<file path="config.mk">
export PLATFORM = ihp-sg13g2
export DESIGN_NAME = reg_file_scoreboard
export DESIGN_NICKNAME = d
export VERILOG_FILES = /design/src/rtl/reg_file_scoreboard.sv
export SDC_FILE = /design/constraint.sdc
export NUM_CORES = 1
export LEC_CHECK = 0
export BUFFER_PORTS_ARGS = -buffer_cell sg13g2_buf_2
export CAP_MARGIN = 20
export CORE_MARGIN = 20
export CORE_UTILIZATION = 40
export CTS_CLUSTER_SIZE = 7
export DETAILED_ROUTE_END_ITERATION = 6
export GPL_TIMING_DRIVEN = 0
export PLACE_DENSITY = 0.69
export SLEW_MARGIN = 20
export SYNTH_ARGS = -nofsm -noshare
export SYNTH_HDL_FRONTEND = slang
export SYNTH_SLANG_ARGS = --single-unit
</file>
<file path="constraint.sdc">
create_clock -name Clk -period 10.1 [get_ports Clk]
set_input_delay 0 -clock Clk [delete_from_list [all_inputs] [get_ports Clk]]
set_output_delay 0 -clock Clk [all_outputs]
set_load 0.005 [all_outputs]
</file>
<file path="src/rtl/reg_file_scoreboard.sv">
// reg_file_scoreboard
// Clocked multi-port register file with a per-register busy scoreboard.
// Multi-cycle producers reserve a destination at issue and release it on
// writeback. Decode uses the per-source busy flags and Stall to hold
// dependent instructions.
//
// Optional feature: define REGFILE_BYPASS_EN to forward the write data and
// clear the busy flag on a read port when it reads the register being
// written in the same cycle. Without the macro, reads and busy flags
// reflect stored state only.
module reg_file_scoreboard #(
    parameter int DATA_W   = 32,
    parameter int ADDR_W   = 4,
    parameter int ZERO_REG = 1
) (
    input  logic              Clk,
    input  logic              Reset,
    input  logic              WriteEn,
    input  logic [ADDR_W-1:0] Destination,
    input  logic [DATA_W-1:0] Din,
    input  logic [ADDR_W-1:0] RegSource1,
    input  logic [ADDR_W-1:0] RegSource2,
    output logic [DATA_W-1:0] Source1,
    output logic [DATA_W-1:0] Source2,
    input  logic              ReserveEn,
    input  logic [ADDR_W-1:0] ReserveReg,
    output logic              ReserveOk,
    output logic              Busy1,
    output logic              Busy2,
    output logic              Stall,
    output logic [ADDR_W:0]   BusyCount
);

    localparam int DEPTH = 2 ** ADDR_W;
    localparam bit ZERO_EN = (ZERO_REG != 0);
    localparam logic [ADDR_W-1:0] ZERO_ADDR = {ADDR_W{1'b0}};
    localparam logic [ADDR_W:0]   CNT_ONE   = {{ADDR_W{1'b0}}, 1'b1};

    // Architectural state
    logic [DATA_W-1:0] mem_r [DEPTH];
    logic [DEPTH-1:0]  busy_r;
    logic [ADDR_W:0]   busy_count_r;

    // Decoded control
    logic              write_act_s;
    logic              release_s;
    logic              reserve_zero_s;
    logic              reserve_ok_s;
    logic              set_s;
    logic              inc_s;
    logic [DEPTH-1:0]  busy_clr_s;
    logic [DEPTH-1:0]  busy_next_s;
    logic [ADDR_W:0]   count_next_s;
    logic [DATA_W-1:0] rd1_s;
    logic [DATA_W-1:0] rd2_s;
    logic              busy1_s;
    logic              busy2_s;

    // Stored value at an address; the hardwired zero register always reads 0.
    function automatic logic [DATA_W-1:0] stored_value(
        input logic [ADDR_W-1:0] addr,
        input logic [DATA_W-1:0] value
    );
        if (ZERO_EN && (addr == ZERO_ADDR)) begin
            return {DATA_W{1'b0}};
        end else begin
            return value;
        end
    endfunction

    // Write acceptance, release and reservation decision.
    always_comb begin
        write_act_s    = WriteEn && !(ZERO_EN && (Destination == ZERO_ADDR));
        release_s      = write_act_s && busy_r[Destination];
        reserve_zero_s = ZERO_EN && (ReserveReg == ZERO_ADDR);
        // A busy register can be re-reserved when its writeback lands this cycle.
        reserve_ok_s   = ReserveEn && (reserve_zero_s || !busy_r[ReserveReg] ||
                                       (WriteEn && (Destination == ReserveReg)));
        // Reserving the zero register is accepted but tracks nothing.
        set_s          = reserve_ok_s && !reserve_zero_s;
    end

    // Next busy vector: release first, then the new reservation on top, so a
    // same-register writeback plus reserve leaves the register busy.
    always_comb begin
        busy_clr_s = busy_r;
        if (release_s) begin
            busy_clr_s[Destination] = 1'b0;
        end else begin
            busy_clr_s = busy_r;
        end
        busy_next_s = busy_clr_s;
        if (set_s) begin
            busy_next_s[ReserveReg] = 1'b1;
        end else begin
            busy_next_s = busy_clr_s;
        end
        // Counting against the post-release vector keeps the count equal to
        // the popcount when release and re-reserve hit the same register.
        inc_s = set_s && !busy_clr_s[ReserveReg];
    end

    // Busy counter next value from increment/decrement events.
    always_comb begin
        case ({inc_s, release_s})
            2'b10:   count_next_s = busy_count_r + CNT_ONE;
            2'b01:   count_next_s = busy_count_r - CNT_ONE;
            default: count_next_s = busy_count_r;
        endcase
    end

    // Data array: cleared by reset, written on accepted writes.
    always_ff @(posedge Clk or posedge Reset) begin
        if (Reset) begin
            for (int i = 0; i < DEPTH; i++) begin
                mem_r[i] <= {DATA_W{1'b0}};
            end
        end else if (write_act_s) begin
            mem_r[Destination] <= Din;
        end
    end

    // Scoreboard state: busy bits and their population count.
    always_ff @(posedge Clk or posedge Reset) begin
        if (Reset) begin
            busy_r       <= {DEPTH{1'b0}};
            busy_count_r <= {(ADDR_W+1){1'b0}};
        end else begin
            busy_r       <= busy_next_s;
            busy_count_r <= count_next_s;
        end
    end

    // Read ports and per-source busy flags, optionally forwarding the write.
    always_comb begin
        rd1_s   = stored_value(RegSource1, mem_r[RegSource1]);
        rd2_s   = stored_value(RegSource2, mem_r[RegSource2]);
        busy1_s = busy_r[RegSource1];
        busy2_s = busy_r[RegSource2];
`ifdef REGFILE_BYPASS_EN
        if (write_act_s && (Destination == RegSource1)) begin
            rd1_s   = Din;
            busy1_s = 1'b0;
        end else begin
            rd1_s   = stored_value(RegSource1, mem_r[RegSource1]);
            busy1_s = busy_r[RegSource1];
        end
        if (write_act_s && (Destination == RegSource2)) begin
            rd2_s   = Din;
            busy2_s = 1'b0;
        end else begin
            rd2_s   = stored_value(RegSource2, mem_r[RegSource2]);
            busy2_s = busy_r[RegSource2];
        end
`endif
    end

    assign Source1   = rd1_s;
    assign Source2   = rd2_s;
    assign Busy1     = busy1_s;
    assign Busy2     = busy2_s;
    assign Stall     = busy1_s | busy2_s;
    assign ReserveOk = reserve_ok_s;
    assign BusyCount = busy_count_r;

endmodule

</file>
After elaboration in Yosys (flattened, before gate mapping)
Cells that the tools add are included.
{ "classes": {"add_sub_neg": 2, "n_div": 0, "mux": 28, "shift": 0, "bitwise_logic": 7, "n_reduce_logical": 20, "order_cmp": 10, "multipliers": 0, "n_eq_ne": 3} }
{ "op_table": {"columns": ["cell", "n"], "rows": [
  ["$bwmux 512", 1],
  ["$bmux 32 s4", 2],
  ["$mux 32", 7],
  ["$demux 32 s4", 1],
  ["$mux 16", 2],
  ["$bmux 1 s4", 5],
  ["$lt 4x5->1 const B", 4],
  ["$and 16x16->16", 1],
  ["$logic_not 4->1", 4],
  ["$not 16->16", 1],
  ["$or 16x16->16", 1],
  ["$ge 5x5->1 const B", 3],
  ["$not 4->5", 3],
  ["$pmux 5 s2", 1],
  ["$logic_and 1x1->1", 9],
  ["$demux 1 s4", 2],
  ["$ge 4x1->1 const B", 2],
  ["$mux 1", 7],
  ["$add 5x1->5 const B", 1],
  ["$lt 5x1->1 const B", 1],
  ["$sub 5x1->5 const B", 1],
  ["$eq 4x4->1", 1],
  ["$logic_not 1->1", 4],
  ["$eq 2x1->1 const B", 1],
  ["4 further kinds", 5]
]} }
{ "word_totals": {"out_inout_bits": 73, "rom_bits": 0, "register_bits": 533, "inputBits": 52, "elab_cells": 88, "mem_count": 0, "latchBits": 0, "mem_bits_rw": 0} }

Depth between registers and ports, before layout
Gate-level depths: netlist of run 1.
{ "depth": {"depth_word": 13, "ltp_mapped": 11, "depth_no_buf": 7} }

Worst setup path after synthesis of run 1
OpenSTA, ideal clock, no wires.
{ "synth_path": {"path_type": "reg2reg", "start": "reg busy_r[2]", "end": "reg busy_count_r[4], in the netlist BusyCount[4]", "required_ns": 9.978, "path_buffers": 2, "setup_slack_ns": 8.874, "t_arrival_ns": 1.104, "path_stages_with_launch": 10, "period_less_slack_ns": 1.226, "setup_time_ns": 0.122, "path_cell_list": "dfrbpq_1 > buf_8 > mux2_1 > a221oi_1 > a21oi_2 > a22oi_1 > buf_8 > nand4_1 > mux2_1 > xnor2_1"} }
{ "synth_via": {"elab_chain_len": 10, "elab_cells_between_ends": 20, "classes_between": "eq/ne (2); mux (8); bitwise (1); reduce/logical (9)"} }
{ "synth_rtl": {"columns": ["element", "line", "text"], "rows": [
  ["start: declaration", "41", "logic [DEPTH-1:0] busy_r;"],
  ["start signal: assignment", "126", "busy_r <= {DEPTH{1'b0}};"],
  ["start signal: assignment", "129", "busy_r <= busy_next_s;"],
  ["$bmux 1 s4 (on tied branches)", "74, 77", null],
  ["$mux 1 (on tied branches)", "74, 77", null],
  ["$logic_and 1x1->1 or $logic_not 1->1 (tied branches)", "74, 77", null],
  ["$mux 16 or $logic_or 1x1->1 (tied branches)", "87, 77", null],
  ["$bmux 1 s4 or $logic_or 1x1->1 (tied branches)", "100, 77", null],
  ["$mux 1 (implied by the code) or $logic_and 1x1->1 (tied branches)", "100, 77", null],
  ["$logic_not 1->1 or $logic_and 1x1->1 (tied branches)", "100, 80", null],
  ["$logic_and 1x1->1", "100", "inc_s = set_s && !busy_clr_s[ReserveReg];"],
  ["$eq 2x1->1 or $eq 2x2->1 (tied branches)", "105", "case ({inc_s, release_s})"],
  ["$pmux 5 s2 or $reduce_bool 2->1 (tied branches)", null, null],
  ["end signal: assignment", "127", "busy_count_r <= {(ADDR_W+1){1'b0}};"],
  ["end signal: assignment", "130", "busy_count_r <= count_next_s;"],
  ["end: declaration", "42", "logic [ADDR_W:0] busy_count_r;"]
]} }
Parallel ways exist; a longest one is shown, timed or not. The select of a mux whose other input is x is not followed.
A chain may end at the register's enable or synchronous reset.

Worst setup path in the final report of run 1
{ "layout_path": {"start": "in RegSource2[0]", "end": "out Source2[16]"} }
{ "layout_via": {"elab_chain_len": 5, "elab_cells_between_ends": 6, "classes_between": "mux (4); bitwise (1); reduce/logical (1)"} }
{ "layout_rtl": {"columns": ["element", "line", "text"], "rows": [
  ["start: declaration", "22", "input logic [ADDR_W-1:0] RegSource2,"],
  ["$not 4->5 (implied by the code)", "137", "rd2_s = stored_value(RegSource2, mem_r[RegSource2]);"],
  ["$bmux 32 s4", "137", null],
  ["$mux 32 (implied by the code) (2 in series)", "137", null],
  ["$mux 32 *", "64", "if (ZERO_EN && (addr == ZERO_ADDR)) begin"],
  ["end: declaration", "24", "output logic [DATA_W-1:0] Source2,"]
]} }
Every way passes the cells marked *; elsewhere a longest branch is shown, timed or not. The select of a mux whose other input is x is not followed.

==> results of run 1 <==
-- registers in the layout, summed over array words and instances, names as in the netlist --
signal and count:
BusyCount 5, busy_r 15, mem_r 480
-- power by group --
group          internal (W)  total [W]  switching [W]
clock network       0.00139    0.00207       0.000672
registers           0.00328    0.00352       0.000235
logic              0.000638    0.00109       0.000455
total               0.00531    0.00668        0.00136
-- worst max-delay path: stages --
cell and delay (ns):
buf_2 0.10, buf_4 0.12, buf_1 0.26, buf_4 0.19, buf_1 0.28, buf_4 0.21
buf_1 0.39, buf_4 0.25, buf_1 0.31, buf_2 0.20, buf_1 0.25, a22oi_1 0.11
o21ai_1 0.29, buf_2 0.17
-- metrics by stage --
stage	instances	setup slack (ns)	hold slack, ns	TNS [ns]
after global placement	2054	-1.67	0.237	-706.60
after floorplan	1977	1.49	0.147	0
after detailed placement	2324	7.08	0.235	0
after global routing	2460	6.85	0.127	0
final	2460	6.97	0.129	0
after CTS	2460	7.03	0.0979	0
-- layout make-up --
| cell class | instances | area, um2 | area share [%] |
|---|---|---|---|
| multi-input combinational | 1185 | 22800 | 39.4 |
| buffer | 272 | 2810 | 4.86 |
| timing repair buffer | 385 | 3280 | 5.66 |
| inverter | 20 | 111 | 0.191 |
| clock buffer | 97 | 4400 | 7.60 |
| sequential | 500 | 24500 | 42.3 |
| clock inverter | 1 | 10.9 | 0.0188 |
-- routing by layer --
metal   vias up  share of wire (%)
Metal2    10300                 47
Metal1     9053                  -
Metal4       45                6.2
Metal3      987                 46
Metal5        -               0.42
-- cell families after synthesis --
group	Yosys count	share of synthesized area, %
xor gates and xnor gates	9	0.260
buffers and inverters	292	5.82
and+or+nand+nor	154	2.80
DFF	500	48.8
muxes	824	37.9
AOI/OAI and AO/OA	198	4.45
-- path summary, 6_finish.rpt --
kind | endpoint | slack, ns
worst min register to register | BusyCount[4] | 0.29
worst max-delay path | Source2[16] | 6.97
max in group asynchronous | mem_r[325] | 8.65
worst min-delay path | busy_r[15] | 0.13
min in group asynchronous | mem_r[94] | 0.51
worst max register to register | busy_r[14] | 8.31
-- timing repair --
action | 4_1_cts | 5_1_grt
setup buffers | 0 | 0
hold buffers | 38 | 0
hold endpoints to repair | 188 | 0
-- cells in the final DEF, fill, tap and decap left out, drive strengths merged, types with 6 or more instances in the layout --
cell and instances:
nor2 15, mux2 620, dfrbpq 500, nand2 12, nor3 47, mux4 204
o21ai 64, a22oi 57, inv 21, nor2b 46, nand2b 9, buf 716
a21o 36, a221oi 37, nand3 6, dlygate4sd3 38
==> impl_metrics.csv, run 1 <==
group,metric,value,unit
drt,dr.pass1.iters,5,
drt,drt-total-wl,148000,um
pwr,p_per_area,115,mW/mm2
cts,numCtsBuffers,89,
synthesis,synthTopCellsByArea,"dfrbpq_1, mux2_1, mux4_1",
cells_and_area,final_area,0.0579,mm2
synthesis,synth_nets,2029,
sta,worstMarginPinSlew,0.770,ns
synthesis,yosysTopAreaCellShare,48.8,%
worst_setup_path,crit_required,10.10,ns
grt,grt_overflow,0,
status,failed_checks,"fanout limit",
drt,drcViolationCount,0,
min_path,hold_path_class,"in -> reg",
worst_setup_path,r2r_cells,12,
grt,use_metal3,20.1,%
drt,wire_per_inst,60.1,um
synthesis,synth_top_area_cell,"dfrbpq_1",
cells_and_area,drive_above_1_share,14.1,%
worst_setup_path,worstReg2RegStart,"busy_r[2]",
min_path,worstHoldStart,"ReserveReg[1]",
sta,final-max-slew-violation-count,0,
die,io_pins,125,
sta,setup_viol,0,
drt,wl_metal2,70200,um
sta,slew_headroom,69.3,%
synthesis,syn_inst,1977,
cts,path_clk_slew,0.02,ns
cts,clockBufferDepth,3,
die,rows,93,
place,port_buffers,77,
drt,ant_nets,0,
sta,finalCritPeriodShare,31.0,%
worst_setup_path,startpoint,"RegSource2[0]",
die,taps,0,
grt,grt_first_pass_wirelength,203000,um
die,dieWidth,394,um
worst_setup_path,startpoint_type,"primary input",
sta,skew,0.00821,ns
status,status,"finished, violations left",
die,start_util,40.4,%
drt,drt-initial-drc-count,1759,
grt,grt_use_metal2,28.2,%
die,die_h,394,um
worst_setup_path,crit_arrival,3.13,ns
grt,grt_util_all_layers,12.1,%
place,placed_area,0.0529,mm2
cts,cts_root_buf,"buf_16",
cells_and_area,finish.utilization,46.6,%
synthesis,ys_seq_area_share,48.8,%
place,place_hpwl,115000,um
drt,vias,20400,
synthesis,synth_commonest_cells,"mux2_1, dfrbpq_1, mux4_1",
cells_and_area,final_nets,2505,
cells_and_area,area_growth,15.3,%
sta,max_freq,319,MHz
sta,drv_fanout,1,
drt,wl_metal3,67900,um
cts,cts_max_level,4,
grt,metal4_usage,1.01,%
pwr,total_power,0.00668,W
synthesis,synth_area,0.0502,mm2
die,core_area,0.124,mm2
sta,finalHoldViolations,0,
cts,cts_sinks,500,
synthesis,synth.most_common_cell,"mux2_1",
synthesis,ys_types,37,
grt,first_global_vias,20700,
min_path,min_path_cells,5,
die,die-area,0.155,mm2
cts,insertion_delay,0.34,ns
worst_setup_path,worstSetupEndpointType,"output pin",
pwr,ir_drop,1.77,mV
grt,antenna_found_initial,0,
flow_run,max-cap-violations,0,
cells_and_area,insertedDiodeCount,0,
worst_setup_path,crit_fanout,8,
pwr,leakagePower,4640,nW
sta,period_needed,3.13,ns
cells_and_area,fillers,6703,
synthesis,yosysWarnings,1,
synthesis,postSynthAreaPerCell,25.4,um2
grt,grt_max_degree,17,
synthesis,ys_ff_latch,500,
drt,wl_metal4,9110,um
drt,via_per_inst,8.29,
sta,rsz0062_at_grt,"no",
grt,grt_most_used_layer,"Metal2",
worst_setup_path,critPathKind,"in -> out",
cts,cts_tree,"done",
cts,cts_resized,0,
synthesis,synthFlopType,"dfrbpq_1",
place,gp_congestion,0.490,
No activity file was read; power rests on OpenSTA's default activity.
==> inputs of run 2 (changes only) <==
--- a/config.mk
+++ b/config.mk
@@ -12,7 +12,7 @@
 export CTS_CLUSTER_SIZE = 7
 export DETAILED_ROUTE_END_ITERATION = 6
 export GPL_TIMING_DRIVEN = 0
-export PLACE_DENSITY = 0.69
+export PLACE_DENSITY = 0.71
 export SLEW_MARGIN = 20
 export SYNTH_ARGS = -nofsm -noshare
 export SYNTH_HDL_FRONTEND = slang
==> constraint.sdc (replaced) <==
create_clock -name Clk -period 2.8 [get_ports Clk]
set_input_delay 0 -clock Clk [delete_from_list [all_inputs] [get_ports Clk]]
set_output_delay 0 -clock Clk [all_outputs]
set_load 0.005 [all_outputs]
==> run 2 against run 1 <==
Against the previous run: via count increased by 0.23%; highest routed layer unchanged; largest power group unchanged; flip-flop and latch count did not move; setup slack worse by 6.9 ns; the run still ends with fanout limit unresolved; utilization about the same.
==> impl_metrics.csv, run 2 (same netlist as run 1, synthesis figures left out) <==
group,metric,value,unit
worst_setup_path,crit_fanout,8,
flow_run,max-cap-violations,0,
place,gp_congestion,0.490,
die,rows,93,
cts,postCtsSetupBuffers,0,
pwr,ir_drop,11.2,mV
sta,skew,0.00609,ns
cells_and_area,layout_common_cells,"mux2_1, dfrbpq_1, buf_1, mux4_1, buf_2",
pwr,p_per_area,416,mW/mm2
status,status,"finished, violations left",
worst_setup_path,crit_top_cell,"buf_2",
die,start_util,40.4,%
cells_and_area,final-seq-area,0.0245,mm2
sta,worstMarginPinSlew,0.807,ns
sta,finalHoldViolations,0,
grt,grt_first_pass_wirelength,203000,um
sta,finalCritPeriodShare,96.1,%
sta,slew_headroom,67.8,%
worst_setup_path,crit_arrival,2.69,ns
worst_setup_path,critPathMaxStageDelay,0.29,ns
cts,cts_root_buf,"buf_16",
die,die_h,394,um
worst_setup_path,critPathKind,"in -> out",
sta,tns,0,ns
die,dieWidth,394,um
drt,dr.pass1.iters,6,
grt,grt_overflow,0,
worst_setup_path,crit_required,2.80,ns
grt,first_global_vias,20700,
place,placed_area,0.0529,mm2
cells_and_area,fillers,6676,
cells_and_area,finish.utilization,46.6,%
sta,setup_viol,0,
cells_and_area,final_area,0.0579,mm2
pwr,leakagePower,4640,nW
grt,grt_util_all_layers,12.2,%
cells_and_area,area_growth,15.4,%
sta,drv_fanout,1,
worst_setup_path,startpoint_type,"primary input",
drt,drcViolationCount,0,
pwr,total_power,0.0241,W
cells_and_area,final_nets,2508,
status,failed_checks,"fanout limit",
cts,path_clk_slew,0.02,ns
drt,wire_per_inst,60.3,um
cts,clockBufferDepth,3,
worst_setup_path,worstSetupEndpointType,"output pin",
cells_and_area,final_common_cell,"mux2_1",
sta,max_freq,371,MHz
cts,insertion_delay,0.34,ns
die,die-area,0.155,mm2
worst_setup_path,crit_path_cell_trace,"buf_2 > buf_4 > buf_1 > buf_4 > buf_1 > buf_4 > buf_2 > buf_4 > buf_2 > buf_2 > buf_1 > a22oi_1 > o21ai_1 > buf_2",
cts,cts_sinks,500,
grt,antenna_found_initial,0,
cells_and_area,insertedDiodeCount,0,
drt,drt-total-wl,149000,um
place,placed_cells,2326,
cells_and_area,layoutNonFillerInstCount,2463,
place,port_buffers,77,
cts,cts_max_level,4,
min_path,hold_path_class,"in -> async",
sta,period_needed,2.69,ns
drt,ant_nets,0,
cts,numCtsBuffers,89,
drt,via_per_inst,8.30,
drt,drt-initial-drc-count,1718,
die,io_pins,125,
cells_and_area,drive_above_1_share,14.2,%
die,taps,0,
cts,cts_tree,"done",
cells_and_area,largest_reg_flops,480,
place,place_hpwl,115000,um
worst_setup_path,slowest_stage,"buf_1",
sta,rsz0062_at_grt,"no",
grt,grt_max_degree,17,
cells_and_area,multi_input_area,0.0228,mm2
cells_and_area,top_register,"mem_r",
sta,final-max-slew-violation-count,0,
drt,vias,20500,
die,core_area,0.124,mm2
-- run 2: changes by cell type in the layout (fill, tap and decap cells not counted) --
cell,change
buf_2,+2
dlygate4sd3_1,+1
inv_1,-1
inv_4,+1
-- run 2: layout make-up --
| type | instances | share of cell area, % |
|---|---|---|
| buffer | 272 | 4.86 |
| clock buffer | 97 | 7.59 |
| clock inverter | 1 | 0.0188 |
| inverter | 20 | 0.200 |
| multi-input combinational | 1185 | 39.3 |
| sequential | 500 | 42.3 |
| timing repair buffer | 388 | 5.72 |
-- run 2: stage by stage --
stage,hold slack (ns),setup slack (ns)
after floorplan,0.147,0.446
after global placement,0.236,-0.683
after detailed placement,0.233,-0.164
after CTS,0.113,0.0418
after global routing,0.110,0.0650
final,0.129,0.108
-- run 2: worst max-delay path, delay by kind of cell --
kind                   cells  cell delay (ns)
AO/OA/AOI/OAI              2             0.41
buffers and inverters     12             2.27
-- run 2: power by group --
| group | internal [W] | total [W] | switching (W) |
|---|---|---|---|
| clock | 0.00503 | 0.00746 | 0.00243 |
| combinational | 0.00230 | 0.00395 | 0.00164 |
| sequential | 0.0118 | 0.0127 | 0.000847 |
| total | 0.0192 | 0.0241 | 0.00492 |
-- run 2: repair_timing --
action,CTS,global route
cloned,0,0
endpoints found under the setup margin,8,7
pin swaps,0,0
resized for setup,1,1
hold endpoints to repair,184,0
hold buffers,39,0
-- run 2: final timing paths --
path                               startpoint           end  slack, ns  cells past startpoint
worst max-delay path            RegSource2[0]   Source2[16]       0.11                     14
worst min register to register   BusyCount[4]  BusyCount[4]       0.28                      1
worst min-delay path                    Reset     busy_r[6]       0.13                      3
max in group asynchronous               Reset    mem_r[203]       1.66                      7
min in group Clk                      WriteEn    mem_r[447]       0.16                      5
worst max register to register      busy_r[4]    busy_r[13]       1.13                     11
-- run 2: routing by layer --
metal / part of all wire [%] / track usage, % / wire, um / vias up
Metal1: - / - / - / 9069
Metal3: 46 / 20.3 / 68400 / 1021
Metal4: 7.2 / 1.27 / 10600 / 63
Metal2: 46 / 27.6 / 68200 / 10300
Metal5: 0.89 / 0.298 / 1330 / -
==> inputs of run 3 (changes only) <==
--- a/config.mk
+++ b/config.mk
@@ -13,6 +13,7 @@
 export DETAILED_ROUTE_END_ITERATION = 6
 export GPL_TIMING_DRIVEN = 0
 export PLACE_DENSITY = 0.71
+export REMOVE_ABC_BUFFERS = 1
 export SLEW_MARGIN = 20
 export SYNTH_ARGS = -nofsm -noshare
 export SYNTH_HDL_FRONTEND = slang
==> run 3 against run 2 <==
Against the previous run: the run still ends with fanout limit unresolved; first-iteration DRC count is 36% lower; routed wire length is 16% lower; count of clock-buffer cells in the layout did not move; utilization decreased by 1.3 points; combinational power fell by 12%; fmax increased by 2.8%; via count shrank 7.3%; critical endpoint is now Source1[18]; largest power group unchanged.
==> impl_metrics.csv, run 3 (same netlist as run 1, synthesis figures left out) <==
group,metric,value,unit
worst_setup_path,critPathKind,"in -> out",
cells_and_area,final_area,0.0564,mm2
sta,skew,0.00243,ns
drt,vias,19000,
die,io_pins,125,
sta,slew_headroom,61.4,%
flow_run,max-cap-violations,0,
cts,insertion_delay,0.34,ns
cts,ctsHoldBuffers,32,
cells_and_area,area_growth,12.2,%
sta,period_needed,2.62,ns
sta,fin_hold_ws,0.0331,ns
cells_and_area,final_nets,2402,
die,rows,93,
min_path,holdPathEnd,"mem_r[430]",
cts,path_clk_slew,0.02,ns
worst_setup_path,r2r-end,"BusyCount[4]",
cells_and_area,layout_common_cells,"mux2_1, dfrbpq_1, buf_1, mux4_1, buf_2",
place,placed_area,0.0514,mm2
sta,tns,0,ns
worst_setup_path,crit_required,2.80,ns
min_path,worstHoldStart,"Din[14]",
cts,clockBufferDepth,3,
pwr,p_per_area,420,mW/mm2
sta,final-max-slew-violation-count,0,
sta,worstMarginPinSlew,0.969,ns
sta,finalCritPeriodShare,93.6,%
worst_setup_path,rrSetupSlack,1.35,ns
sta,rsz0062_at_grt,"no",
die,die-area,0.155,mm2
drt,drt-initial-drc-count,1103,
sta,setup_slack,0.181,ns
place,port_buffers,124,
cells_and_area,final_common_cell,"mux2_1",
place,gp_congestion,0.484,
grt,grt_overflow,0,
cells_and_area,top_register,"mem_r",
grt,grt_first_pass_wirelength,178000,um
grt,grt_max_degree,17,
pwr,leakagePower,4710,nW
sta,drv_fanout,1,
sta,setup_viol,0,
worst_setup_path,startpoint_type,"primary input",
min_path,min_path_cells,3,
pwr,ir_drop,5.73,mV
pwr,total_power,0.0237,W
die,taps,0,
cts,numCtsBuffers,89,
cells_and_area,insertedDiodeCount,0,
drt,via_per_inst,8.05,
status,status,"finished, violations left",
worst_setup_path,r2r_cells,8,
drt,drt-total-wl,125000,um
worst_setup_path,worstSetupEndpointType,"output pin",
place,preCtsSetupSlack,0.274,ns
worst_setup_path,crit_arrival,2.62,ns
cts,cts_tree,"done",
die,die_h,394,um
drt,dr.pass1.iters,5,
cells_and_area,drive_above_1_share,9.93,%
die,core_area,0.124,mm2
cts,cts_resized,0,
grt,first_global_vias,19900,
drt,drcViolationCount,0,
grt,antenna_found_initial,0,
place,place_hpwl,91200,um
grt,grt_util_all_layers,10.3,%
sta,max_freq,382,MHz
drt,wire_per_inst,53.1,um
cts,cts_root_buf,"buf_16",
die,dieWidth,394,um
cts,postCtsSetupBuffers,0,
sta,finalHoldViolations,0,
worst_setup_path,worstReg2RegStart,"busy_r[2]",
cts,cts_sinks,500,
worst_setup_path,crit_fanout,8,
cells_and_area,largest_reg_flops,480,
min_path,hold_path_class,"in -> reg",
status,failed_checks,"fanout limit",
drt,ant_nets,0,
cts,cts_max_level,4,
die,start_util,40.4,%
[run 3: worst max-delay path: stages]
cell and delay, ns:
buf_2 0.05, buf_1 0.28, buf_1 0.26, buf_1 0.30
nor2b_1 0.44, buf_1 0.34, buf_1 0.34, a22oi_1 0.15
o21ai_1 0.28, buf_2 0.17
[run 3: metal layers]
metal   up-vias  routed length, um  GRT usage [%]
Metal5        -                296         0.0569
Metal4       19               5080          0.780
Metal3      544              57200           16.9
Metal2     9545              62700           24.2
Metal1     8857                  -              -
[run 3: stage by stage]
stage,utilization (%),cells
after CTS,45.3,2357
after detailed placement,41.3,2227
after global routing,45.3,2357
after global placement,39.0,1829
final,45.3,2357
after floorplan,-,1705
[run 3: power by group]
part	internal, W	switching, W	total, W
registers	0.0118	0.000896	0.0127
logic	0.00214	0.00134	0.00348
clock network	0.00503	0.00241	0.00744
total	0.0190	0.00465	0.0237
[run 3: how the worst max path moves through the flow]
stage | depth (start not counted) | slack, ns | to | startpoint
detailed placement | 10 | 0.27 | Source2[11] | RegSource2[1]
global route | 12 | 0.04 | Stall | RegSource2[1]
CTS | 10 | 0.26 | Source2[11] | RegSource2[1]
floorplan | 1 | -5.81 | BusyCount[0] | Reset
global placement | 2 | -8.90 | mem_r[397] | Reset
finish | 10 | 0.18 | Source1[18] | RegSource1[1]
[run 3: area by class of cell]
type	count	area (um2)
Inverter	20	111
Sequential cell	500	24500
Clock inverter	1	10.9
Timing Repair Buffer	554	4540
Fill cell	6741	68000
Clock buffer	97	4400
Multi-Input combinational cell	1185	22800
